This run uses the ASAP7 PDK with modified .lib files. The gates' delay, capacitance and power values were changed, so the results differ from those of the original ASAP7. The other PDK files (.lef, .gds, wire RC) are unchanged.

==> src/rtl/axis_rr_arbiter_pkg.sv <==
// Shared types and helpers for the AXI-Stream round-robin arbiter.
//   arb_state_e : arbiter FSM encoding (IDLE = 0, BUSY = 1)
//   rr_dist     : rotating-priority distance of a port from the last grant
package axis_rr_arbiter_pkg;

  typedef enum logic {
    ARB_IDLE = 1'b0,
    ARB_BUSY = 1'b1
  } arb_state_e;

  // Search position of port j when the search starts at (last+1) mod ports.
  // 0 means highest priority, ports-1 means lowest (the last granted port).
  function automatic int rr_dist(int j, int last, int ports);
    return (j + ports - 1 - last) % ports;
  endfunction

endpackage

==> src/rtl/rr_priority_select.sv <==
// Combinational rotating-priority search.
//   req   : request vector, one bit per port
//   last  : previously granted port; the search starts at last+1 and wraps
//           from PORTS-1 to 0, so indices >= PORTS are never produced
//   found : at least one request present
//   sel   : first requesting port in rotating order (0 when !found)
module rr_priority_select
  import axis_rr_arbiter_pkg::*;
#(
  parameter int PORTS     = 4,
  parameter int PORT_BITS = 2
) (
  input  logic [PORTS-1:0]     req,
  input  logic [PORT_BITS-1:0] last,
  output logic                 found,
  output logic [PORT_BITS-1:0] sel
);

  int best;

  // Keep the requester with the smallest rotating distance.
  always_comb begin
    found = 1'b0;
    sel   = '0;
    best  = PORTS;
    for (int j = 0; j < PORTS; j++) begin
      if (req[j] && (rr_dist(j, int'(last), PORTS) < best)) begin
        best  = rr_dist(j, int'(last), PORTS);
        found = 1'b1;
        sel   = PORT_BITS'(j);
      end
    end
  end

endmodule

==> src/rtl/axis_rr_arbiter.sv <==
// Packet-aware round-robin arbiter: PORTS AXI-Stream sources share one
// registered AXI-Stream output. A grant is held for a whole packet (until a
// tlast beat), so packets are never interleaved.
//   clock, resetn            : clock, async active-low reset
//   s_tdata/s_tvalid/s_tlast : per-port slave inputs (port i data at
//                              [i*DATA_WIDTH +: DATA_WIDTH])
//   s_tready                 : per-port ready, one-hot or zero
//   m_tdata/m_tvalid/m_tlast : registered master outputs
//   m_tid                    : registered source port of the m beat
//   m_tready                 : downstream ready
module axis_rr_arbiter
  import axis_rr_arbiter_pkg::*;
#(
  parameter int DATA_WIDTH = 8,
  parameter int PORTS      = 4,
  parameter int PORT_BITS  = 2
) (
  input  logic                        clock,
  input  logic                        resetn,
  input  logic [PORTS*DATA_WIDTH-1:0] s_tdata,
  input  logic [PORTS-1:0]            s_tvalid,
  input  logic [PORTS-1:0]            s_tlast,
  output logic [PORTS-1:0]            s_tready,
  output logic [DATA_WIDTH-1:0]       m_tdata,
  output logic                        m_tvalid,
  output logic                        m_tlast,
  output logic [PORT_BITS-1:0]        m_tid,
  input  logic                        m_tready
);

  arb_state_e             state_q, state_d;
  logic [PORT_BITS-1:0]   grant_q, grant_d;
  logic [PORT_BITS-1:0]   last_q, last_d;
  logic                   found;
  logic [PORT_BITS-1:0]   sel;

  logic [DATA_WIDTH-1:0]  gnt_data;
  logic                   gnt_valid;
  logic                   gnt_last;
  logic                   gnt_ready;
  logic                   beat;

  rr_priority_select #(
    .PORTS     (PORTS),
    .PORT_BITS (PORT_BITS)
  ) u_sel (
    .req   (s_tvalid),
    .last  (last_q),
    .found (found),
    .sel   (sel)
  );

  // Output register can take a beat when empty or draining this cycle.
  assign gnt_ready = (state_q == ARB_BUSY) && (!m_tvalid || m_tready);

  // Granted-port mux; compare-based so no variable index into the buses.
  always_comb begin
    gnt_data  = '0;
    gnt_valid = 1'b0;
    gnt_last  = 1'b0;
    for (int i = 0; i < PORTS; i++) begin
      if (grant_q == PORT_BITS'(i)) begin
        gnt_data  = s_tdata[i*DATA_WIDTH +: DATA_WIDTH];
        gnt_valid = s_tvalid[i];
        gnt_last  = s_tlast[i];
      end
    end
  end

  for (genvar i = 0; i < PORTS; i++) begin : g_rdy
    assign s_tready[i] = gnt_ready && (grant_q == PORT_BITS'(i));
  end

  assign beat = gnt_valid && gnt_ready;

  always_comb begin
    state_d = state_q;
    grant_d = grant_q;
    last_d  = last_q;
    case (state_q)
      ARB_IDLE: begin
        // Pointer moves only on a grant, giving per-packet fairness.
        if (found) begin
          grant_d = sel;
          last_d  = sel;
          state_d = ARB_BUSY;
        end
      end
      ARB_BUSY: begin
        // No timeout: a stalled granted port keeps the grant.
        if (beat && gnt_last) state_d = ARB_IDLE;
      end
      default: state_d = ARB_IDLE;
    endcase
  end

  always_ff @(posedge clock or negedge resetn) begin
    if (!resetn) begin
      state_q <= ARB_IDLE;
      grant_q <= '0;
      last_q  <= PORT_BITS'(PORTS-1);
    end else begin
      state_q <= state_d;
      grant_q <= grant_d;
      last_q  <= last_d;
    end
  end

  always_ff @(posedge clock or negedge resetn) begin
    if (!resetn) begin
      m_tvalid <= 1'b0;
      m_tdata  <= '0;
      m_tlast  <= 1'b0;
      m_tid    <= '0;
    end else if (beat) begin
      m_tvalid <= 1'b1;
      m_tdata  <= gnt_data;
      m_tlast  <= gnt_last;
      m_tid    <= grant_q;
    end else if (m_tready) begin
      m_tvalid <= 1'b0;
    end
  end

endmodule

==> config.mk <==
export PLATFORM = asap7
export DESIGN_NAME = axis_rr_arbiter
export DESIGN_NICKNAME = d
export VERILOG_FILES = /design/src/rtl/axis_rr_arbiter_pkg.sv /design/src/rtl/rr_priority_select.sv /design/src/rtl/axis_rr_arbiter.sv
export SDC_FILE = /design/constraint.sdc
export NUM_CORES = 1
export LEC_CHECK = 0
export BUFFER_PORTS_ARGS = -buffer_cell BUFx2_ASAP7_75t_R
export CORE_UTILIZATION = 40
export CORNER = TC
export CTS_BUF_LIST = BUFx4_ASAP7_75t_R BUFx8_ASAP7_75t_R BUFx16f_ASAP7_75t_R
export DETAILED_ROUTE_END_ITERATION = 6
export HOLD_SLACK_MARGIN = 5.0
export PLACE_DENSITY = 0.74
export SLEW_MARGIN = 15
export SYNTH_ARGS = -nofsm -noshare
export SYNTH_HDL_FRONTEND = slang
export SYNTH_SLANG_ARGS = --single-unit
export TC_NLDM_LIB_FILES = /design/modified/asap7sc7p5t_AO_RVT_TT_nldm_211120.lib /design/modified/asap7sc7p5t_INVBUF_RVT_TT_nldm_220122.lib /design/modified/asap7sc7p5t_OA_RVT_TT_nldm_211120.lib /design/modified/asap7sc7p5t_SIMPLE_RVT_TT_nldm_211120.lib /design/modified/asap7sc7p5t_SEQ_RVT_TT_nldm_220123.lib
==> constraint.sdc <==
# times in ps, capacitances in fF
create_clock -name clock -period 160 [get_ports clock]
set_input_delay 16 -clock clock [delete_from_list [all_inputs] [get_ports clock]]
set_output_delay 16 -clock clock [all_outputs]
set_load 0.5 [all_outputs]
==> asap7_excerpts/config.mk <==
# From asap7/config.mk (excerpt)
# A value set with ?= is a default, which the design's own settings replace.
export DONT_USE_CELLS          = *x1p*_ASAP7* *xp*_ASAP7*
export DONT_USE_CELLS          += SDF* ICG*
export PLACE_DENSITY ?= 0.60
export MIN_ROUTING_LAYER       ?= M2
export MIN_CLK_ROUTING_LAYER   ?= M4
export MAX_ROUTING_LAYER       ?= M7
==> asap7_excerpts/tech.lef <==
# From asap7/lef/asap7_tech_1x_201209.lef (excerpt)
LAYER M2
  TYPE ROUTING ;
  DIRECTION HORIZONTAL ;
  WIDTH 0.018 ;
  PITCH 0.045 0.036 ;
END M2
LAYER M3
  TYPE ROUTING ;
  DIRECTION VERTICAL ;
  PITCH 0.036 ;
  WIDTH 0.018 ;
END M3
LAYER M4
  TYPE ROUTING ;
  DIRECTION HORIZONTAL ;
  PITCH 0.048 ;
  WIDTH 0.024 ;
END M4
LAYER M5
  TYPE ROUTING ;
  DIRECTION VERTICAL ;
  PITCH 0.048 ;
  WIDTH 0.024 ;
END M5
LAYER M6
  TYPE ROUTING ;
  DIRECTION HORIZONTAL ;
  PITCH 0.064 ;
  WIDTH 0.032 ;
END M6
LAYER M7
  TYPE ROUTING ;
  DIRECTION VERTICAL ;
  PITCH 0.064 ;
  WIDTH 0.032 ;
  TYPE ROUTING ;
  DIRECTION VERTICAL ;
END M7
# From asap7/lef/asap7sc7p5t_28_R_1x_220121a.lef (excerpt)
SITE asap7sc7p5t
  CLASS CORE ;
  SIZE 0.054 BY 0.270 ;
END asap7sc7p5t
==> asap7_excerpts/setRC.tcl <==
# From asap7/setRC.tcl (excerpt)
# Resistance in kohm and capacitance in fF, per um of wire. Final timing uses extracted values instead.
set_layer_rc -layer M2 -resistance 4.62311E-02 -capacitance 1.84542E-01
set_layer_rc -layer M3 -resistance 3.63251E-02 -capacitance 1.53955E-01
set_layer_rc -layer M4 -resistance 2.03083E-02 -capacitance 1.89434E-01
set_layer_rc -layer M5 -resistance 1.93005E-02 -capacitance 1.71593E-01
set_layer_rc -layer M6 -resistance 1.18619E-02 -capacitance 1.76146E-01
set_layer_rc -layer M7 -resistance 1.25311E-02 -capacitance 1.47030E-01
set_wire_rc -signal -resistance 3.23151E-02 -capacitance 1.73323E-01
set_wire_rc -clock -resistance 5.13971E-02 -capacitance 1.44549E-01
==> asap7_excerpts/modified/cells.lib <==
/* modified .lib (not the original values) */
/* An excerpt, not the whole library; the values are the modified ones that the flow read. Cells:
   for some kinds of gate, the type with the most instances after synthesis of run 1. Some cells of
   the worst setup path after layout of run 1 are included. Some of that path's arcs have their
   delay table, with only the index points near the path's slews and loads. Of an arc's conditions,
   only those that set its delay on the path are kept. Further tables are examples, with their first
   few index points only. All files have the units and conditions of the first. Everything else is
   left out. */
/* /design/modified/asap7sc7p5t_AO_RVT_TT_nldm_211120.lib (modified) */
library (asap7sc7p5t_AO_RVT_TT_nldm_211120) {
  delay_model : table_lookup;
  capacitive_load_unit (1,ff);
  leakage_power_unit : "1pW";
  time_unit : "1ps";
  voltage_unit : "1V";
  input_threshold_pct_fall : 50;
  input_threshold_pct_rise : 50;
  nom_voltage : 0.7;
  output_threshold_pct_fall : 50;
  output_threshold_pct_rise : 50;
  slew_lower_threshold_pct_fall : 10;
  slew_lower_threshold_pct_rise : 10;
  slew_upper_threshold_pct_fall : 90;
  slew_upper_threshold_pct_rise : 90;
  lu_table_template (delay_template_7x7_x1) {
    variable_1 : input_net_transition;
    variable_2 : total_output_net_capacitance;
  }
  cell (AOI21x1_ASAP7_75t_R) {
    area : 0.11664;
    leakage_power () {
      value : 146.003;
    }
    pin (Y) {
      direction : output;
      function : "(!A1 * !B) + (!A2 * !B)";
      max_capacitance : 23.04;
      timing () {
        related_pin : "A1";
        timing_sense : negative_unate;
        timing_type : combinational;
        cell_rise (delay_template_7x7_x1) {
          index_1 ("5, 10");
          index_2 ("0.36, 0.72");
          values ( \
            "7.31935, 8.68816", \
            "8.43658, 9.7924" \
          );
        }
      }
    }
    pin (A1) {
      direction : input;
      capacitance : 1.11252;
    }
    pin (A2) {
      direction : input;
      capacitance : 0.963289;
    }
    pin (B) {
      direction : input;
      capacitance : 1.13437;
    }
  }
}
/* /design/modified/asap7sc7p5t_INVBUF_RVT_TT_nldm_220122.lib (modified) */
library (asap7sc7p5t_INVBUF_RVT_TT_nldm_211120) {
  lu_table_template (delay_template_7x7_x1) {
    variable_1 : input_net_transition;
    variable_2 : total_output_net_capacitance;
  }
  cell (BUFx2_ASAP7_75t_R) {
    area : 0.0729;
    leakage_power () {
      value : 122.783;
    }
    pin (Y) {
      direction : output;
      function : "A";
      max_capacitance : 92.16;
    }
    pin (A) {
      direction : input;
      capacitance : 0.400709;
    }
  }
  cell (BUFx6f_ASAP7_75t_R) {
    area : 0.1458;
    pin (Y) {
      direction : output;
      function : "A";
      max_capacitance : 184.32;
      timing () {
        related_pin : "A";
        timing_sense : positive_unate;
        timing_type : combinational;
        cell_fall (delay_template_7x7_x1) {
          index_1 ("10, 20, 40");
          index_2 ("2.88, 5.76, 11.52, 23.04");
          values ( \
            "12.9106, 14.5534, 17.3036, 22.2103", \
            "15.5201, 17.1396, 19.8901, 24.7851", \
            "19.9098, 21.6097, 24.4557, 29.3909" \
          );
        }
      }
    }
    pin (A) {
      direction : input;
      capacitance : 0.902153;
    }
  }
  cell (INVx1_ASAP7_75t_R) {
    area : 0.04374;
    leakage_power () {
      value : 67.5296;
    }
    pin (Y) {
      direction : output;
      function : "!A";
      max_capacitance : 46.08;
      timing () {
        related_pin : "A";
        timing_sense : negative_unate;
        timing_type : combinational;
        cell_rise (delay_template_7x7_x1) {
          index_1 ("5, 10");
          index_2 ("0.72, 1.44, 2.88");
          values ( \
            "4.3515, 6.19999, 9.81256", \
            "5.4806, 7.31802, 10.9071" \
          );
        }
      }
    }
    pin (A) {
      direction : input;
      capacitance : 0.650924;
    }
  }
}
/* /design/modified/asap7sc7p5t_OA_RVT_TT_nldm_211120.lib (modified) */
library (asap7sc7p5t_OA_RVT_TT_nldm_211120) {
  lu_table_template (delay_template_7x7_x1) {
    variable_1 : input_net_transition;
    variable_2 : total_output_net_capacitance;
  }
  power_lut_template (power_template_7x7_x1) {
    variable_1 : input_transition_time;
    variable_2 : total_output_net_capacitance;
  }
  cell (OA211x2_ASAP7_75t_R) {
    area : 0.11664;
    leakage_power () {
      value : 126.757;
    }
    pin (Y) {
      direction : output;
      function : "(A1 * B * C) + (A2 * B * C)";
      max_capacitance : 92.16;
      timing () {
        related_pin : "A2";
        timing_sense : positive_unate;
        timing_type : combinational;
        cell_fall (delay_template_7x7_x1) {
          index_1 ("5, 10");
          index_2 ("1.44, 2.88");
          values ( \
            "18.6191, 20.9616", \
            "19.4033, 21.7389" \
          );
        }
      }
      internal_power () {
        related_pin : "C";
        when : "(!A1 * A2 * B)";
        rise_power (power_template_7x7_x1) {
          index_1 ("5, 10, 20");
          index_2 ("1.44, 2.88, 5.76");
          values ( \
            "0.151434, 0.156409, 0.162764", \
            "0.149848, 0.154934, 0.161726", \
            "0.148719, 0.153415, 0.159798" \
          );
        }
      }
    }
    pin (A1) {
      direction : input;
      capacitance : 0.42464;
    }
    pin (A2) {
      direction : input;
      capacitance : 0.44971;
    }
    pin (B) {
      direction : input;
      capacitance : 0.342616;
    }
    pin (C) {
      direction : input;
      capacitance : 0.351875;
    }
  }
  cell (OAI21x1_ASAP7_75t_R) {
    area : 0.11664;
    pin (Y) {
      direction : output;
      function : "(!A1 * !A2) + (!B)";
      max_capacitance : 46.08;
      timing () {
        related_pin : "B";
        timing_sense : negative_unate;
        timing_type : combinational;
        when : "(!A1 * A2)";
        cell_rise (delay_template_7x7_x1) {
          index_1 ("5, 10, 20");
          index_2 ("0.72, 1.44");
          values ( \
            "3.47138, 4.35517", \
            "4.48549, 5.44297", \
            "5.93564, 7.24313" \
          );
        }
      }
    }
    pin (A1) {
      direction : input;
      capacitance : 0.967788;
    }
    pin (A2) {
      direction : input;
      capacitance : 0.828672;
    }
    pin (B) {
      direction : input;
      capacitance : 1.0881;
    }
  }
}
/* /design/modified/asap7sc7p5t_SIMPLE_RVT_TT_nldm_211120.lib (modified) */
library (asap7sc7p5t_SIMPLE_RVT_TT_nldm_211120) {
  lu_table_template (delay_template_7x7_x1) {
    variable_1 : input_net_transition;
    variable_2 : total_output_net_capacitance;
  }
  power_lut_template (power_template_7x7_x1) {
    variable_1 : input_transition_time;
    variable_2 : total_output_net_capacitance;
  }
  cell (AND2x2_ASAP7_75t_R) {
    area : 0.08748;
    leakage_power () {
      value : 184.237;
    }
    pin (Y) {
      direction : output;
      function : "(A * B)";
      max_capacitance : 92.16;
      timing () {
        related_pin : "A";
        timing_sense : positive_unate;
        timing_type : combinational;
        cell_rise (delay_template_7x7_x1) {
          index_1 ("5, 10");
          index_2 ("1.44, 2.88");
          values ( \
            "17.8557, 21.1482", \
            "18.9687, 22.2513" \
          );
        }
      }
    }
    pin (A) {
      direction : input;
      capacitance : 0.512326;
    }
    pin (B) {
      direction : input;
      capacitance : 0.557901;
    }
  }
  cell (NAND2x1_ASAP7_75t_R) {
    area : 0.08748;
    leakage_power () {
      value : 98.5343;
    }
    pin (Y) {
      direction : output;
      function : "(!A) + (!B)";
      max_capacitance : 46.08;
      timing () {
        related_pin : "A";
        timing_sense : negative_unate;
        timing_type : combinational;
        cell_rise (delay_template_7x7_x1) {
          index_1 ("5, 10, 20");
          index_2 ("0.72, 1.44");
          values ( \
            "9.75447, 12.5408", \
            "11.3669, 14.2448", \
            "14.8057, 17.6292" \
          );
        }
      }
      internal_power () {
        related_pin : "B";
        rise_power (power_template_7x7_x1) {
          index_1 ("5, 10, 20");
          index_2 ("0.72, 1.44");
          values ( \
            "0.207468, 0.215721", \
            "0.199306, 0.205772", \
            "0.191231, 0.196151" \
          );
        }
      }
    }
    pin (A) {
      direction : input;
      capacitance : 0.772343;
    }
    pin (B) {
      direction : input;
      capacitance : 0.772458;
    }
  }
  cell (NOR2x1_ASAP7_75t_R) {
    area : 0.08748;
    leakage_power () {
      value : 118.17;
    }
    pin (Y) {
      direction : output;
      function : "(!A * !B)";
      max_capacitance : 46.08;
      timing () {
        related_pin : "A";
        timing_sense : negative_unate;
        timing_type : combinational;
        cell_rise (delay_template_7x7_x1) {
          index_1 ("5, 10, 20");
          index_2 ("0.72, 1.44");
          values ( \
            "9.59102, 12.4904", \
            "11.1448, 14.0671", \
            "13.6119, 16.8636" \
          );
        }
      }
    }
    pin (A) {
      direction : input;
      capacitance : 0.931265;
    }
    pin (B) {
      direction : input;
      capacitance : 0.945977;
    }
  }
  cell (OR3x1_ASAP7_75t_R) {
    area : 0.08748;
    leakage_power () {
      value : 85.9443;
    }
    pin (Y) {
      direction : output;
      function : "(A) + (B) + (C)";
      max_capacitance : 46.08;
      timing () {
        related_pin : "B";
        timing_sense : positive_unate;
        timing_type : combinational;
        cell_fall (delay_template_7x7_x1) {
          index_1 ("5, 10, 20");
          index_2 ("0.72, 1.44");
          values ( \
            "20.5726, 23.2719", \
            "21.4279, 24.1171", \
            "23.2246, 25.9149" \
          );
        }
      }
    }
    pin (A) {
      direction : input;
      capacitance : 0.449547;
    }
    pin (B) {
      direction : input;
      capacitance : 0.420327;
    }
    pin (C) {
      direction : input;
      capacitance : 0.420544;
    }
  }
  cell (TIEHIx1_ASAP7_75t_R) {
    area : 0.04374;
    leakage_power () {
      value : 1.2451;
    }
    pin (H) {
      direction : output;
      function : "1";
    }
  }
}
/* /design/modified/asap7sc7p5t_SEQ_RVT_TT_nldm_220123.lib (modified) */
library (asap7sc7p5t_SEQ_RVT_TT_nldm_220123) {
  lu_table_template (delay_template_7x7) {
    variable_1 : input_net_transition;
    variable_2 : total_output_net_capacitance;
  }
  power_lut_template (passive_power_template_7x1) {
    variable_1 : input_transition_time;
  }
  cell (DFFASRHQNx1_ASAP7_75t_R) {
    area : 0.37908;
    leakage_power () {
      value : 285.669;
    }
    pin (QN) {
      direction : output;
      function : "IQN";
      max_capacitance : 46.08;
      timing () {
        related_pin : "CLK";
        timing_sense : non_unate;
        timing_type : rising_edge;
        cell_fall (delay_template_7x7) {
          index_1 ("10, 20");
          index_2 ("2.88, 5.76, 11.52");
          values ( \
            "41.3672, 49.4247, 62.3964", \
            "43.3837, 51.4426, 64.4154" \
          );
        }
      }
    }
    pin (CLK) {
      direction : input;
      capacitance : 0.379577;
      internal_power () {
        when : "(!D * !RESETN * !SETN * !QN)";
        rise_power (passive_power_template_7x1) {
          index_1 ("5, 10");
          values ( \
            "0.173559, 0.17167" \
          );
        }
      }
    }
    pin (D) {
      direction : input;
      capacitance : 0.460577;
    }
    pin (RESETN) {
      direction : input;
      capacitance : 0.606628;
    }
    pin (SETN) {
      direction : input;
      capacitance : 0.885149;
    }
    ff (IQN,IQNN) {
      clear : "!SETN";
      clocked_on : "CLK";
      next_state : "!D";
      preset : "!RESETN";
    }
  }
}
The following results are with the modified .lib, not the original.
# [Word level (Yosys, flattened, before mapping)]
# Index checks and enable logic that the tools add are counted.
[word_totals] register_bits=17 in_bits=43 out_inout_bits=16 elab_cells=70
[op_classes] n_addsub=4 order_cmp=4 eq_ne=3 mux=27 n_bitwise=5 reduce_logical=20
[op_table] cell="$lt A3 B32 Y1" n=3
[op_table] cell="$mux W32" n=3
[op_table] cell="$mux W8" n=4
[op_table] cell="$mux W1" n=17
[op_table] cell="$sub A3 B2 Y4 const A" n=3
[op_table] cell="$logic_and A1 B1 Y1" n=11
[op_table] cell="$reduce_or A2 Y1" n=4
[op_table] cell="$and A1 B1 Y1" n=4
[op_table] cell="$eq A2 B2 Y1 const B" n=2
[op_table] cell="$lt A3 B4 Y1 const B" n=1
[op_table] cell="$mux W2" n=2
[op_table] cell="$sub A2 B2 Y3 const A" n=1
[op_table] cell="$eq A2 B1 Y1 const B" n=1
[op_table] cell="$logic_not A2 Y1" n=1
[op_table] cell="$pmux W1 S2" n=1
[op_table] cell="$reduce_and A2 Y1" n=1
[op_table] cell="$reduce_bool A2 Y1" n=1
[op_table] cell="$logic_not A1 Y1" n=1
[op_table] cell="$logic_or A1 B1 Y1" n=1
[op_table] cell="$not A1 Y1" n=1

# [Logic depth before layout (Yosys ltp)]
# Gate-level depths: netlist of run 1.
[logic_depth] ltp_word=17 depth_mapped=8 mapped_depth_nobuf=5

# [Modules after synthesis]
# From an unflattened synthesis of run 1, not the netlist that was laid out.
[hier_totals] cells_unflattened=169 hier_area_um2=20.806
[by_module_without_submodules] module="axis_rr_arbiter" instances=1 cells_each=153 area_each_um2=19.406 seq_area_each_um2=6.444
[by_module_without_submodules] module="rr_priority_select" instances=1 cells_each=16 area_each_um2=1.400 seq_area_each_um2=0.000

# [Least setup slack after synthesis of run 1]
# Ideal clock, no wire load.
[synth_path] kind="reg-to-reg" startpoint="register grant_q[1]" endpoint="register m_tdata[0]" setup_time_ps=11.3 arrival_ps=150.8 required_ps=148.7 slack_ps=-2.0 stages_incl_launch_ff=9 period_less_slack_ps=162.0 cell_sequence="DFFASRHQNx1 -> BUFx6f -> AND2x4 -> AOI211x1 -> OR4x1 -> BUFx6f -> BUFx6f -> OR3x1 -> OAI21x1"
[synth_between] elab_chain_len=6
[synth_rtl] element="start, declared" line_no="axis_rr_arbiter.sv:32" rtl="logic [PORT_BITS-1:0] grant_q, grant_d;"
[synth_rtl] element="start signal, assigned" line_no="axis_rr_arbiter.sv:104" rtl="grant_q <= grant_d;"
[synth_rtl] element="$logic_not A2 Y1" line_no="axis_rr_arbiter.sv:62" rtl="if (grant_q == PORT_BITS'(i)) begin"
[synth_rtl] element="$mux W1 (4 in a row)" line_no="axis_rr_arbiter.sv:62"
[synth_rtl] element="$logic_and A1 B1 Y1" line_no="axis_rr_arbiter.sv:74" rtl="assign beat = gnt_valid && gnt_ready;"
[synth_rtl] element="end signal, assigned" line_no="axis_rr_arbiter.sv:117" rtl="m_tdata <= gnt_data;"
[synth_rtl] element="end, declared" line_no="axis_rr_arbiter.sv:24" rtl="output logic [DATA_WIDTH-1:0] m_tdata,"
# Several ways; a longest one is shown, not always the timed one.
# A chain may end at the register's enable or synchronous reset.

# [Worst setup path in the final report of run 1]
# Same ends and word-level chain as after synthesis.

# [The excerpt's cells in the synthesized netlist of run 1]
[synth_cells_by_type] lib_cell="INVx1" n=35 total_area_um2=1.531
[synth_cells_by_type] lib_cell="NAND2x1" n=23 total_area_um2=2.012
[synth_cells_by_type] lib_cell="OA211x2" n=18 total_area_um2=2.100
[synth_cells_by_type] lib_cell="DFFASRHQNx1" n=17 total_area_um2=6.444
[synth_cells_by_type] lib_cell="OAI21x1" n=13 total_area_um2=1.516
[synth_cells_by_type] lib_cell="OR3x1" n=9 total_area_um2=0.787
[synth_cells_by_type] lib_cell="BUFx2" n=8 total_area_um2=0.583
[synth_cells_by_type] lib_cell="BUFx6f" n=4 total_area_um2=0.583
[synth_cells_by_type] lib_cell="AND2x2" n=4 total_area_um2=0.350
[synth_cells_by_type] lib_cell="AOI21x1" n=3 total_area_um2=0.350
[synth_cells_by_type] lib_cell="NOR2x1" n=3 total_area_um2=0.262
[synth_cells_by_type] lib_cell="TIEHIx1" n=1 total_area_um2=0.044
[synth_cells_by_type] lib_cell="other types (13)" n=20 total_area_um2=2.129
[synth_cells_by_type] lib_cell="all cells" n=158 total_area_um2=18.692

# [Cell delays on the worst setup path of the routed design of run 1]
# Extracted parasitics: loads include the wires, and delays are computed at the effective capacitance, not at the whole load.
[layout_launch] kind="reg-to-reg" launch_clk_at_ps=34.7
[layout_path_arcs] lib_cell="DFFASRHQNx1" pins="CLK to QN" edges="rise to fall" input_wire_delay_ps=0.0 in_slew_ps=13.5 load_fF=3.72 cell_delay_ps=44.3 t_out_ps=79.1
[layout_path_arcs] lib_cell="BUFx6f" pins="A to Y" edges="fall to fall" input_wire_delay_ps=0.2 in_slew_ps=26.9 load_fF=3.07 cell_delay_ps=17.0 t_out_ps=96.3
[layout_path_arcs] lib_cell="OA211x2" pins="A2 to Y" edges="fall to fall" input_wire_delay_ps=0.2 in_slew_ps=6.5 load_fF=0.52 cell_delay_ps=17.4 t_out_ps=113.8
[layout_path_arcs] lib_cell="OR4x1" pins="D to Y" edges="fall to fall" input_wire_delay_ps=0.0 in_slew_ps=7.3 load_fF=3.72 cell_delay_ps=38.1 t_out_ps=152.0
[layout_path_arcs] lib_cell="BUFx6f" pins="A to Y" edges="fall to fall" input_wire_delay_ps=0.3 in_slew_ps=26.8 load_fF=6.22 cell_delay_ps=18.7 t_out_ps=171.0
[layout_path_arcs] lib_cell="OR3x1" pins="B to Y" edges="fall to fall" input_wire_delay_ps=0.7 in_slew_ps=9.4 load_fF=1.13 cell_delay_ps=22.8 t_out_ps=194.5
[layout_path_arcs] lib_cell="OAI21x1" pins="B to Y" edges="fall to rise" input_wire_delay_ps=0.1 in_slew_ps=11.1 load_fF=0.61 cell_delay_ps=4.5 t_out_ps=199.0
[layout_capture] arrival_ps=199.1 required_ps=185.4 slack_ps=-13.7

The following results are with the modified .lib, not the original.
==> impl_results.rst, run 1 <==
.. list-table::
   :header-rows: 1

   * - Metric
     - Value
   * - Register share of total power
     - 23.0%
   * - Xor/xnor cell area share of the yosys netlist
     - 0%
   * - Length of the first detailed-routing pass in iterations
     - 2
   * - Source-to-sink clock delay at the later pin of the worst-skew pair
     - 35 ps
   * - Sequential element share of the synthesized area
     - 34.48%
   * - Shortest clock period the worst path allows after layout
     - 173.7 ps
   * - Setup repair after global routing missed its margin
     - true
   * - Final hold violations
     - 0
   * - Violated checks
     - negative setup slack
   * - Net load switching power
     - 359.1 µW
   * - Slew at the pin closest to its max-slew limit
     - 46.27 ps
   * - Final wirelength
     - 425 µm
   * - Portion of the clock cycle consumed by the worst path in the final layout
     - 108.6%
   * - Via-per-instance ratio
     - 5.593
   * - Initial cell density of the core
     - 40.70%
   * - Deepest clock path buffer count
     - 2
   * - HPWL Detailed
     - 339.4 µm
   * - Mapped cell area
     - 18.69 µm²
   * - Arrival time of data at the critical path endpoint
     - 199 ps
   * - Violation count after the first detailed-routing iteration
     - 25
   * - Master cell of the clock root buffer
     - BUFx4
   * - Clk network pwr share
     - 8.5%
   * - Vias
     - 1661
   * - Count of antenna-violating nets left after detailed routing
     - 0
   * - Critical path's most frequent cell
     - BUFx6f
   * - Global-route wire length before repair
     - 707 µm
   * - Aggregate global routing overflow
     - 0
   * - Horiz. Die Dim
     - 8.835 µm
   * - Combinational fraction of design power
     - 68.5%
   * - Fraction of power spent switching nets
     - 42.48%
   * - Number of buffers created by CTS
     - 3
   * - Share of synthesized cell area in and, or, nand and nor gates
     - 23.09%
   * - Worst relative slew slack
     - 85.54%
   * - Power per standard cell area
     - 31720 mW/mm²
   * - Clock-pin slew on the worst setup and hold paths
     - 14 ps
   * - Synth unique cells
     - 25
   * - Placer congestion estimate
     - 0.5015
   * - Placement-stage cell area
     - 25.49 µm²
   * - H-tree depth reported by CTS
     - 1
   * - Worst-path cell with the longest stage delay
     - DFFASRHQNx1
   * - Port buffer count
     - 58
   * - Chip height
     - 8.835 µm
   * - Leakage power
     - 18.22 nW
   * - Die Area
     - 78.06 µm²
   * - Remaining routing DRC violations
     - 0
   * - Req. time, crit path
     - 185 ps
   * - Outcome
     - complete, but fails checks
   * - Cell-by-cell trace of the critical path
     - BUFx6f > OA211x2 > OR4x1 > BUFx6f > OR3x1 > OAI21x1
   * - Startpoint Class
     - flop
   * - Synth warn
     - 1
   * - Fraction of final layout cells sized beyond drive strength 1
     - 46.56%
   * - Critical register-to-register path startpoint
     - grant_q[1]
   * - Pre-CTS setup slack
     - -10.91 ps
   * - Row cnt
     - 25
   * - Classification of the worst-slack hold path
     - in -> async
   * - Critical path type
     - reg -> reg
   * - Aggregate global-route resource usage
     - 7.028%
   * - Multi-input gate area in the final layout
     - 9.492 µm²
   * - Number of clock sinks
     - 17
   * - Syn-to-layout area delta
     - 42.59%
   * - Compound-cell area share of the yosys netlist
     - 27.07%
   * - # IOs
     - 59
   * - # Max-Cap Violations
     - 0
   * - Average cell area after synthesis
     - 0.1183 µm²
   * - CTS tree
     - done
   * - Number of global-route vias before repair
     - 1673
   * - Dominant combinational cell family by area after synthesis
     - compound AO/OA/AOI/OAI gates
   * - Layout Cells excl Fill
     - 297
   * - Adder-cell share of the synthesized area
     - 0%
   * - Capturing element type of the critical path
     - flop
   * - Final layout net count
     - 291
   * - Number of synthesized register bits
     - 17
   * - Final design area excluding fillers
     - 26.65 µm²
   * - Longest individual stage delay on the worst path
     - 44 ps
   * - Least setup slack across all paths after layout
     - -13.75 ps
   * - Syn Inst Count
     - 158
   * - Total Power Consumption
     - 845.3 µW
   * - Layout Skew
     - 1.331 ps
   * - Area occupied by registers
     - 6.444 µm²
   * - Total Negative Setup Slacks
     - -142.8 ps
   * - Maximum number of pins on one net before global-route repair
     - 31
   * - Antenna diode instance count
     - 0
   * - Launching element of the worst setup path
     - grant_q[1]
   * - Top fanout value on the critical path
     - 8
   * - Core Region
     - 45.93 µm²
   * - Max frequency
     - 5755 MHz
   * - Int Pwr
     - 486.3 µW
   * - Placed instance count
     - 286
   * - Worst IR Drop VDD
     - 7.099 mV
   * - Fill cell instance count of the final layout
     - 274
   * - Final setup violation count
     - 16
   * - Fin. max-slew vios
     - 0
   * - Average wire per cell in the routed design
     - 1.431 µm
==> final cells by class <==
cell class	instances	share of cell area, %
multi-input combinational	91	35.61
tap	50	5.470
timing repair buffer	81	24.12
inverter	37	6.291
sequential	17	24.18
tie	17	2.790
clock buffer	4	1.532
==> kinds of logic (layout without fill, tap and decap cells) <==
kind of cell / count (synthesis) / after routing
buf+inv: 49 / 122
simple gates: 48 / 48
compound gates: 43 / 43
flops: 17 / 17
other cells: 1 / 17
==> state kept, by name, indices dropped and copies added (netlist names) <==
signal    flops
m_tdata       8
m_tid         2
m_tvalid      1
m_tlast       1
state_q       1
grant_q       2
last_q        2
==> per-stage QoR <==
stage	utilization (%)	hold WS [ps]
floorplan	-	-0.0002949
global placement	55.49	27.76
detailed placement	55.49	28.25
CTS	57.71	10.46
global route	58.03	12.22
finish	58.03	10.53
==> repair_timing <==
| item | CTS | global route |
|---|---|---|
| resized for setup | 5 | 3 |
| setup endpoints to repair | 17 | 17 |
| endpoints found under the hold margin | 17 | 0 |
| hold buffers | 4 | 0 |
| setup buffers | 2 | 2 |
| pin swaps | 6 | 6 |
==> per-layer routing <==
metal  up-vias  global-route usage (%)  routed length, µm
M1         671                       -                  -
M2         847                   14.59                150
M3         110                   14.29                200
M4          33                   2.236                 45
M5           0                   3.069                 29
M6           0                       0                  0
M7           -                       0                  0
==> path summary, 6_finish.rpt <==
kind | slack (ps) | end | cells after the start
min reg2reg | 32 | m_tdata[1] | 1
min in group clock | 14 | m_tdata[0] | 5
max in group asynchronous | 112 | grant_q[1] | 5
max | -14 | m_tdata[0] | 6
max reg2reg | -14 | m_tdata[0] | 6
min | 11 | last_q[0] | 4
==> synth_stat cells (all sizes together) <==
cell / instances / area, µm²
NOR2: 3 / 0.2624
DFFASRHQN: 17 / 6.444
NAND2: 23 / 2.012
OA211: 18 / 2.100
AOI21: 3 / 0.3499
OAI21: 13 / 1.516
AND2: 5 / 0.4957
INV: 37 / 1.662
AO32: 1 / 0.1166
AO221: 1 / 0.1458
TIEHI: 1 / 0.04374
OR2: 1 / 0.08748
BUF: 12 / 1.166
AND3: 3 / 0.2624
AOI211: 2 / 0.3499
OR3: 9 / 0.7873
OA21: 2 / 0.2041
OR4: 3 / 0.3062
AO21: 3 / 0.2770
AND4: 1 / 0.1021
==> power by group through the flow <==
stage / sequential (mW) / clock (mW) / combinational, mW
after global routing: 0.197 / 0.0771 / 0.617
final: 0.194 / 0.0719 / 0.579
after CTS: 0.194 / 0.0728 / 0.577
after floorplan: 0.187 / 0 / 0.414
after global placement: 0.194 / 0 / 0.553
after detailed placement: 0.196 / 0 / 0.557
==> worst max-delay path: cells and delay by family, from the launching register on <==
family	cells	cell delay (ps)
buffers and inverters	2	36
DFF	1	44
and+or+nand+nor	2	61
AOI/OAI and AO/OA	2	22
==> cells in the final DEF (no fill, tap or decap), types with 3 or more instances in the layout <==
| master | synthesis | layout |
|---|---|---|
| AND2x2 | 4 | 3 |
| AND3x1 | 3 | 3 |
| AOI21x1 | 3 | 3 |
| BUFx2 | 8 | 59 |
| BUFx3 | 0 | 18 |
| BUFx4 | 0 | 4 |
| BUFx6f | 4 | 3 |
| DFFASRHQNx1 | 17 | 17 |
| INVx1 | 35 | 35 |
| NAND2x1 | 23 | 23 |
| OA211x2 | 18 | 18 |
| OAI21x1 | 13 | 13 |
| OR3x1 | 9 | 9 |
| OR4x1 | 3 | 3 |
| TIEHIx1 | 1 | 17 |
No activity file was read; power rests on OpenSTA's default activity.
==> run 2: changes to the inputs <==
--- a/config.mk
+++ b/config.mk
@@ -5,6 +5,7 @@
 export SDC_FILE = /design/constraint.sdc
 export NUM_CORES = 1
 export LEC_CHECK = 0
+export ABC_AREA = 1
 export BUFFER_PORTS_ARGS = -buffer_cell BUFx2_ASAP7_75t_R
 export CORE_UTILIZATION = 40
 export CORNER = TC
The following results are with the modified .lib, not the original.
==> impl_results.rst, run 2 <==
.. list-table::
   :header-rows: 1

   * - Metric
     - Value
   * - Routed length on M4
     - 56 µm (+24%)
   * - Portion of the clock cycle consumed by the worst path in the final layout
     - 99.88% (-8.7 points)
   * - Main area contributors after synthesis
     - DFFASRHQNx1, OAI21x1, OAI22x1
   * - # Max-Cap Violations
     - 0 (unchanged)
   * - CTS tree
     - done
   * - Final layout net count
     - 302 (+3.8%)
   * - Shortest clock period the worst path allows after layout
     - 159.8 ps (-13.94 ps)
   * - Number of clock sinks
     - 17 (unchanged)
   * - Aggregate global-route resource usage
     - 7.096% (+0.067 points)
   * - Critical path type
     - reg -> out
   * - Startpoint Class
     - flop
   * - Leakage power
     - 21.40 nW (+17%)
   * - Layout Skew
     - 1.513 ps (+0.1817 ps)
   * - Via-per-instance ratio
     - 5.529 (-1.1%)
   * - Max frequency
     - 6258 MHz (+8.7%)
   * - Fraction of final layout cells sized beyond drive strength 1
     - 48.84% (+2.3 points)
   * - Share of the synthesized area in the top cell type
     - 34.13% (-0.35 points)
   * - Classification of the worst-slack hold path
     - in -> reg
   * - Row cnt
     - 25 (unchanged)
   * - Clock-pin slew on the worst setup and hold paths
     - 14 ps (about the same)
   * - Horiz. Die Dim
     - 8.870 µm (+0.40%)
   * - Final design area excluding fillers
     - 29.19 µm² (+9.5%)
   * - Longest individual stage delay on the worst path
     - 43 ps (about the same)
   * - Commonest non-fill, non-tap cell in the layout
     - BUFx2
   * - Remaining routing DRC violations
     - 0 (unchanged)
   * - Source-to-sink clock delay at the later pin of the worst-skew pair
     - 36 ps (about the same)
   * - Setup repair after global routing missed its margin
     - true
   * - Post-synth top area cell
     - DFFASRHQNx1
   * - Average wire per cell in the routed design
     - 1.481 µm (+3.5%)
   * - Final setup violation count
     - 0 (-16)
   * - Power per standard cell area
     - 34360 mW/mm² (+8.3%)
   * - Most used DFF post-synth
     - DFFASRHQNx1
   * - Top fanout value on the critical path
     - 3 (-5)
   * - Register share of total power
     - 18.2% (-4.8 points)
   * - Number of buffers created by CTS
     - 3 (unchanged)
   * - Fraction of power spent switching nets
     - 46.83% (+4.4 points)
   * - Top cells by count, synth
     - INVx1, OAI21x1, DFFASRHQNx1, NAND2x1, OAI22x1
   * - H-tree depth reported by CTS
     - 1 (unchanged)
   * - Worst IR Drop VDD
     - 8.664 mV (+22%)
   * - Chip height
     - 8.870 µm (+0.40%)
   * - Synth unique cells
     - 23 (-8.0%)
   * - Asr flop ratio synth
     - 100.0% (unchanged)
   * - Core Region
     - 45.93 µm² (unchanged)
   * - Outcome
     - finished clean
   * - Area occupied by registers
     - 6.444 µm² (unchanged)
   * - Most frequently used cell type in the post-synthesis netlist
     - INVx1
   * - Syn Inst Count
     - 145 (-8.2%)
   * - Layout Utilization
     - 63.56% (+5.5 points)
   * - M3 Wirelength
     - 216 µm (+8.0%)
   * - Cell-by-cell trace of the critical path
     - BUFx6f > INVx2 > NOR2x2 > INVx2 > NOR2x1 > BUFx2
   * - Arrival time of data at the critical path endpoint
     - 144 ps (-55 ps)
   * - Critical path's most frequent cell
     - INVx2
   * - Deepest clock path buffer count
     - 2 (unchanged)
   * - Sequential element share of the synthesized area
     - 34.13% (-0.35 points)
   * - Vias
     - 1703 (+2.5%)
   * - Master cell of the clock root buffer
     - BUFx4
   * - Maximum number of pins on one net before global-route repair
     - 18 (-42%)
   * - Slew at the pin closest to its max-slew limit
     - 50.32 ps (+4.054 ps)
   * - Most used cells in the layout excluding fill and tap cells
     - BUFx2, INVx1, OAI21x1, BUFx3
   * - Largest register by flop count
     - m_tdata
   * - Placer congestion estimate
     - 0.5068 (+1.1%)
   * - Antenna diode instance count
     - 0 (unchanged)
   * - Aggregate global routing overflow
     - 0 (unchanged)
   * - Count of antenna-violating nets left after detailed routing
     - 0 (unchanged)
   * - Fill cell instance count of the final layout
     - 243 (-11%)
   * - Synth warn
     - 1 (unchanged)
   * - Capturing element type of the critical path
     - primary output
   * - Port buffer count
     - 58 (unchanged)
   * - Pre-CTS setup slack
     - 3.577 ps (+14.49 ps)
   * - Die Area
     - 78.68 µm² (+0.79%)
   * - Multi-input gate area in the final layout
     - 10.26 µm² (+8.1%)
   * - Placement-stage cell area
     - 25.37 µm² (-0.46%)
   * - Flip-flop count of the largest register, all copies and words added
     - 8 (unchanged)
   * - Number of global-route vias before repair
     - 1653 (-1.2%)
   * - Final wirelength
     - 456 µm (+7.3%)
   * - Violation count after the first detailed-routing iteration
     - 26 (+4.0%)
   * - Worst-path cell with the longest stage delay
     - DFFASRHQNx1
   * - Least setup slack across all paths after layout
     - 0.1965 ps (+13.94 ps)
   * - Total Power Consumption
     - 1.003 mW (+19%)
   * - Average cell area after synthesis
     - 0.1302 µm² (+10%)
   * - Net load switching power
     - 469.6 µW (+31%)
   * - Mapped cell area
     - 18.88 µm² (+1.0%)
   * - Combinational fraction of design power
     - 75.1% (+6.6 points)
   * - Int Pwr
     - 533.2 µW (+9.7%)
   * - Final hold violations
     - 0 (unchanged)
   * - Length of the first detailed-routing pass in iterations
     - 2 (unchanged)
   * - Worst relative slew slack
     - 84.27% (-1.3 points)
   * - HPWL Detailed
     - 353.5 µm (+4.2%)
   * - Initial cell density of the core
     - 41.11% (+0.41 points)
   * - Global-route wire length before repair
     - 700 µm (-0.99%)
   * - M2 wire length
     - 156 µm (+4.0%)
   * - Clk network pwr share
     - 6.7% (-1.8 points)
   * - Syn-to-layout area delta
     - 54.60%
   * - # IOs
     - 59 (unchanged)
   * - Number of synthesized register bits
     - 17 (unchanged)
   * - Req. time, crit path
     - 144 ps (-41 ps)
   * - Fin. max-slew vios
     - 0 (unchanged)
-- run 2: power groups by stage --
stage / clock, mW / sequential, mW / combinational, mW
floorplan: 0 / 0.167 / 0.497
global placement: 0 / 0.193 / 0.588
CTS: 0.0678 / 0.182 / 0.664
finish: 0.0672 / 0.182 / 0.753
global route: 0.0719 / 0.186 / 0.790
detailed placement: 0 / 0.193 / 0.595
-- run 2: timing repair --
action,CTS,global route
hold buffers,13,0
endpoints found under the hold margin,27,0
gates resized for setup,8,11
pin swaps,2,6
gates cloned,0,2
setup endpoints to repair,4,16
setup buffers,6,11
-- run 2: cell type report --
cell class,instances,area share (%)
clock buffers,3,1.049
clock inverters,1,0.1998
inverters,34,5.594
multi-input cells,86,35.16
flip-flops and latches,17,22.08
well taps,50,4.995
tie cells,17,2.547
repair buffers,100,28.37
-- run 2: final timing paths --
kind / startpoint / endpoint / slack, ps / depth (start not counted)
setup / recovery: grant_q[1] / s_tready[1] / 0.2 / 6
hold / removal: s_tdata[31] / m_tdata[7] / 6 / 4
setup reg to reg: grant_q[0] / m_tdata[7] / 1 / 10
hold reg to reg: last_q[0] / last_q[0] / 38 / 1
max in group asynchronous: resetn / last_q[1] / 127 / 3
min in group asynchronous: resetn / m_tdata[6] / 11 / 3
-- run 2: worst max-delay path: cells and delay by family (launching register included) --
kind | cells | cell delay, ps
flip-flops | 1 | 43
AND/OR/NAND/NOR | 2 | 19
buffers and inverters | 4 | 45
-- run 2: routing by layer --
metal	global-route usage (%)	part of all wire (%)	vias up
M3	14.37	47	118
M6	0	0	0
M4	2.273	12	31
M5	3.488	5.7	0
M7	0	0	-
M1	-	-	678
M2	14.50	34	876
-- run 2: logic make-up (layout without fill, tap and decap cells) --
logic type / count (synthesis) / count (layout) / share of synthesized area, %
other: 1 / 17 / 0.2317
AOI/OAI and AO/OA: 55 / 55 / 34.52
buffers and inverters: 41 / 138 / 13.13
and+or+nand+nor: 31 / 31 / 17.99
DFF: 17 / 17 / 34.13
-- run 2: metrics by stage --
step                hold WS (ps)  setup TNS (ps)  std cells
global placement           26.29               0        272
finish                     6.499               0        308
floorplan             -0.0002949               0        161
CTS                        6.199               0        295
global route               6.313          -58.34        308
detailed placement         26.51               0        272
==> run 3: changes to the inputs <==
--- a/config.mk
+++ b/config.mk
@@ -11,6 +11,7 @@
 export CORNER = TC
 export CTS_BUF_LIST = BUFx4_ASAP7_75t_R BUFx8_ASAP7_75t_R BUFx16f_ASAP7_75t_R
 export DETAILED_ROUTE_END_ITERATION = 6
+export GPL_TIMING_DRIVEN = 0
 export HOLD_SLACK_MARGIN = 5.0
 export PLACE_DENSITY = 0.74
 export SLEW_MARGIN = 15
The following results are with the modified .lib, not the original.
==> impl_results.rst, run 3 (synthesized netlist as in run 2, its figures left out) <==
.. list-table::
   :header-rows: 1

   * - Metric
     - Value
   * - HPWL Detailed
     - 343.3 µm (-2.9%)
   * - Fin. max-slew vios
     - 0 (unchanged)
   * - Worst relative slew slack
     - 84.14% (-0.14 points)
   * - Commonest non-fill, non-tap cell in the layout
     - BUFx2
   * - Core Region
     - 45.93 µm² (unchanged)
   * - Largest register by flop count
     - m_tdata
   * - Largest delay share family, worst path
     - buffers and inverters
   * - Die Area
     - 78.68 µm² (unchanged)
   * - Final layout net count
     - 292 (-3.3%)
   * - Horiz. Die Dim
     - 8.870 µm (unchanged)
   * - Deepest clock path buffer count
     - 2 (unchanged)
   * - Row cnt
     - 25 (unchanged)
   * - Most used cells in the layout excluding fill and tap cells
     - BUFx2, INVx1, OAI21x1, DFFASRHQNx1, TIEHIx1
   * - Length of the first detailed-routing pass in iterations
     - 2 (unchanged)
   * - Average wire per cell in the routed design
     - 1.446 µm (-2.3%)
   * - Port buffer count
     - 56 (-3.4%)
   * - Clock-pin slew on the worst setup and hold paths
     - 14 ps (about the same)
   * - Placer congestion estimate
     - 0.5023 (-0.89%)
   * - Via-per-instance ratio
     - 5.473 (-1.0%)
   * - Arrival time of data at the critical path endpoint
     - 141 ps (-2 ps)
   * - Worst IR Drop VDD
     - 7.235 mV (-16%)
   * - Vias
     - 1631 (-4.2%)
   * - Master cell of the clock root buffer
     - BUFx4
   * - Count of antenna-violating nets left after detailed routing
     - 0 (unchanged)
   * - Chip height
     - 8.870 µm (unchanged)
   * - Total Negative Setup Slacks
     - 0 ps (unchanged)
   * - Worst-path cell with the longest stage delay
     - DFFASRHQNx1
   * - Critical register-to-register path startpoint
     - grant_q[0]
   * - Slew at the pin closest to its max-slew limit
     - 50.76 ps (+0.4335 ps)
   * - Fill cell instance count of the final layout
     - 271 (+12%)
   * - Aggregate global-route resource usage
     - 6.934% (-0.16 points)
   * - Number of buffers and inverters on the critical path
     - 4 (unchanged)
   * - # Max-Cap Violations
     - 0 (unchanged)
   * - Worst hold-check slack
     - 6.510 ps (+0.01084 ps)
   * - Antenna diode instance count
     - 0 (unchanged)
   * - Violation count after the first detailed-routing iteration
     - 24 (-7.7%)
   * - Number of global-route vias before repair
     - 1546 (-6.5%)
   * - Shortest clock period the worst path allows after layout
     - 157.4 ps (-2.383 ps)
   * - Setup repair after global routing missed its margin
     - true
   * - H-tree depth reported by CTS
     - 1 (unchanged)
   * - Remaining routing DRC violations
     - 0 (unchanged)
   * - Leakage power
     - 19.48 nW (-9.0%)
   * - Source-to-sink clock delay at the later pin of the worst-skew pair
     - 36 ps (about the same)
   * - Capturing element type of the critical path
     - primary output
   * - Cell-by-cell trace of the critical path
     - BUFx6f > INVx3 > NOR2x2 > INVx2 > NOR2x1 > BUFx2
   * - Top fanout value on the critical path
     - 7 (+4)
   * - Global-route wire length before repair
     - 692 µm (-1.1%)
   * - Reg-to-reg setup timing slack
     - 4 ps (+3 ps)
   * - Longest individual stage delay on the worst path
     - 35 ps (-9 ps)
   * - Layout Utilization
     - 60.60% (-3.0 points)
   * - CTS tree
     - done
   * - Worst hold endpoint
     - m_tdata[0]
   * - Number of clock sinks
     - 17 (unchanged)
   * - Power per standard cell area
     - 33390 mW/mm² (-2.8%)
   * - Critical path type
     - reg -> out
   * - # IOs
     - 59 (unchanged)
   * - Worst reg2reg path depth
     - 7 (-3)
   * - Max frequency
     - 6352 MHz (+1.5%)
   * - Classification of the worst-slack hold path
     - in -> reg
   * - Flip-flop count of the largest register, all copies and words added
     - 8 (unchanged)
   * - Req. time, crit path
     - 144 ps (about the same)
   * - Final wirelength
     - 431 µm (-5.5%)
   * - Startpoint Class
     - flop
   * - Aggregate global routing overflow
     - 0 (unchanged)
   * - Maximum number of pins on one net before global-route repair
     - 18 (unchanged)
   * - Outcome
     - finished clean
   * - Portion of the clock cycle consumed by the worst path in the final layout
     - 98.39% (-1.5 points)
   * - Layout Skew
     - 1.507 ps (-0.005530 ps)
   * - Final setup violation count
     - 0 (unchanged)
   * - Hold Startpoint
     - s_tdata[24]
   * - Syn-to-layout area delta
     - 47.41%
   * - Reg2Reg Capture Point
     - state_q
   * - Number of buffers created by CTS
     - 3 (unchanged)
   * - Final hold violations
     - 0 (unchanged)
   * - Fraction of final layout cells sized beyond drive strength 1
     - 45.97% (-2.9 points)
   * - Hold Path Depth
     - 4 (unchanged)
   * - Initial cell density of the core
     - 41.11% (unchanged)
run 3: changes by cell type in the layout (fill, tap and decap cells not counted), sizes merged:
cell	delta
BUF	-10
run 3: area by class of cell:
| type | count | area (µm²) | area share [%] |
|---|---|---|---|
| multi-input cells | 86 | 10.05 | 36.09 |
| flip-flops and latches | 17 | 6.444 | 23.15 |
| repair buffers | 83 | 6.255 | 22.47 |
| inverters | 34 | 1.633 | 5.867 |
| well taps | 50 | 1.458 | 5.238 |
| plain buffers | 7 | 0.8894 | 3.195 |
| tie cells | 17 | 0.7436 | 2.672 |
| clock buffers | 3 | 0.3062 | 1.100 |
| clock inverters | 1 | 0.05832 | 0.2095 |
run 3: how the worst max path moves through the flow:
stage          startpoint          end  slack (ps)  cells after the start
6_report       grant_q[0]  s_tready[2]           3                      6
5_1_grt        grant_q[0]  s_tready[2]          -4                      6
4_1_cts        grant_q[0]  s_tready[2]          -3                      6
3_5_place_dp   grant_q[0]   m_tdata[7]          -9                      9
3_3_place_gp   grant_q[0]      m_tlast          -8                      9
2_1_floorplan  grant_q[0]     m_tid[0]           8                      8
run 3: metrics by stage:
step | setup slack, ps | power (mW) | std cells | cell area (µm²)
after floorplan | 8.448 | 0.6644 | 161 | 19.58
after detailed placement | -9.496 | 0.7888 | 267 | 25.12
after global placement | -7.838 | 0.7823 | 267 | 25.12
final | 2.579 | 0.9293 | 298 | 27.83
after global routing | -3.842 | 0.9758 | 298 | 27.83
after CTS | -2.925 | 0.8956 | 288 | 26.94
run 3: repair_timing:
| item | CTS | global route |
|---|---|---|
| hold endpoints to repair | 27 | 0 |
| gates resized for setup | 5 | 1 |
| setup endpoints to repair | 16 | 7 |
| pin swaps | 3 | 1 |
| setup buffers | 4 | 10 |
| hold buffers | 13 | 0 |
| cloned | 0 | 0 |
run 3: worst min-delay path, cell delays in order:
cell	delay, ps
BUFx2	11
BUFx2	12
OAI22x1	7
OAI21x1	5
run 3: metal layers:
layer / share of wire (%) / wire length, µm / vias up / GRT usage, %
M1: - / - / 658 / -
M2: 35 / 153 / 829 / 15.09
M3: 46 / 197 / 112 / 12.94
M4: 12 / 53 / 32 / 2.907
M5: 6.3 / 27 / 0 / 3.101
M6: 0 / 0 / 0 / 0
M7: 0 / 0 / - / 0
run 3: power breakdown:
part           switching (mW)  internal (mW)
logic                   0.387          0.308
clock network          0.0360         0.0300
registers              0.0278          0.141
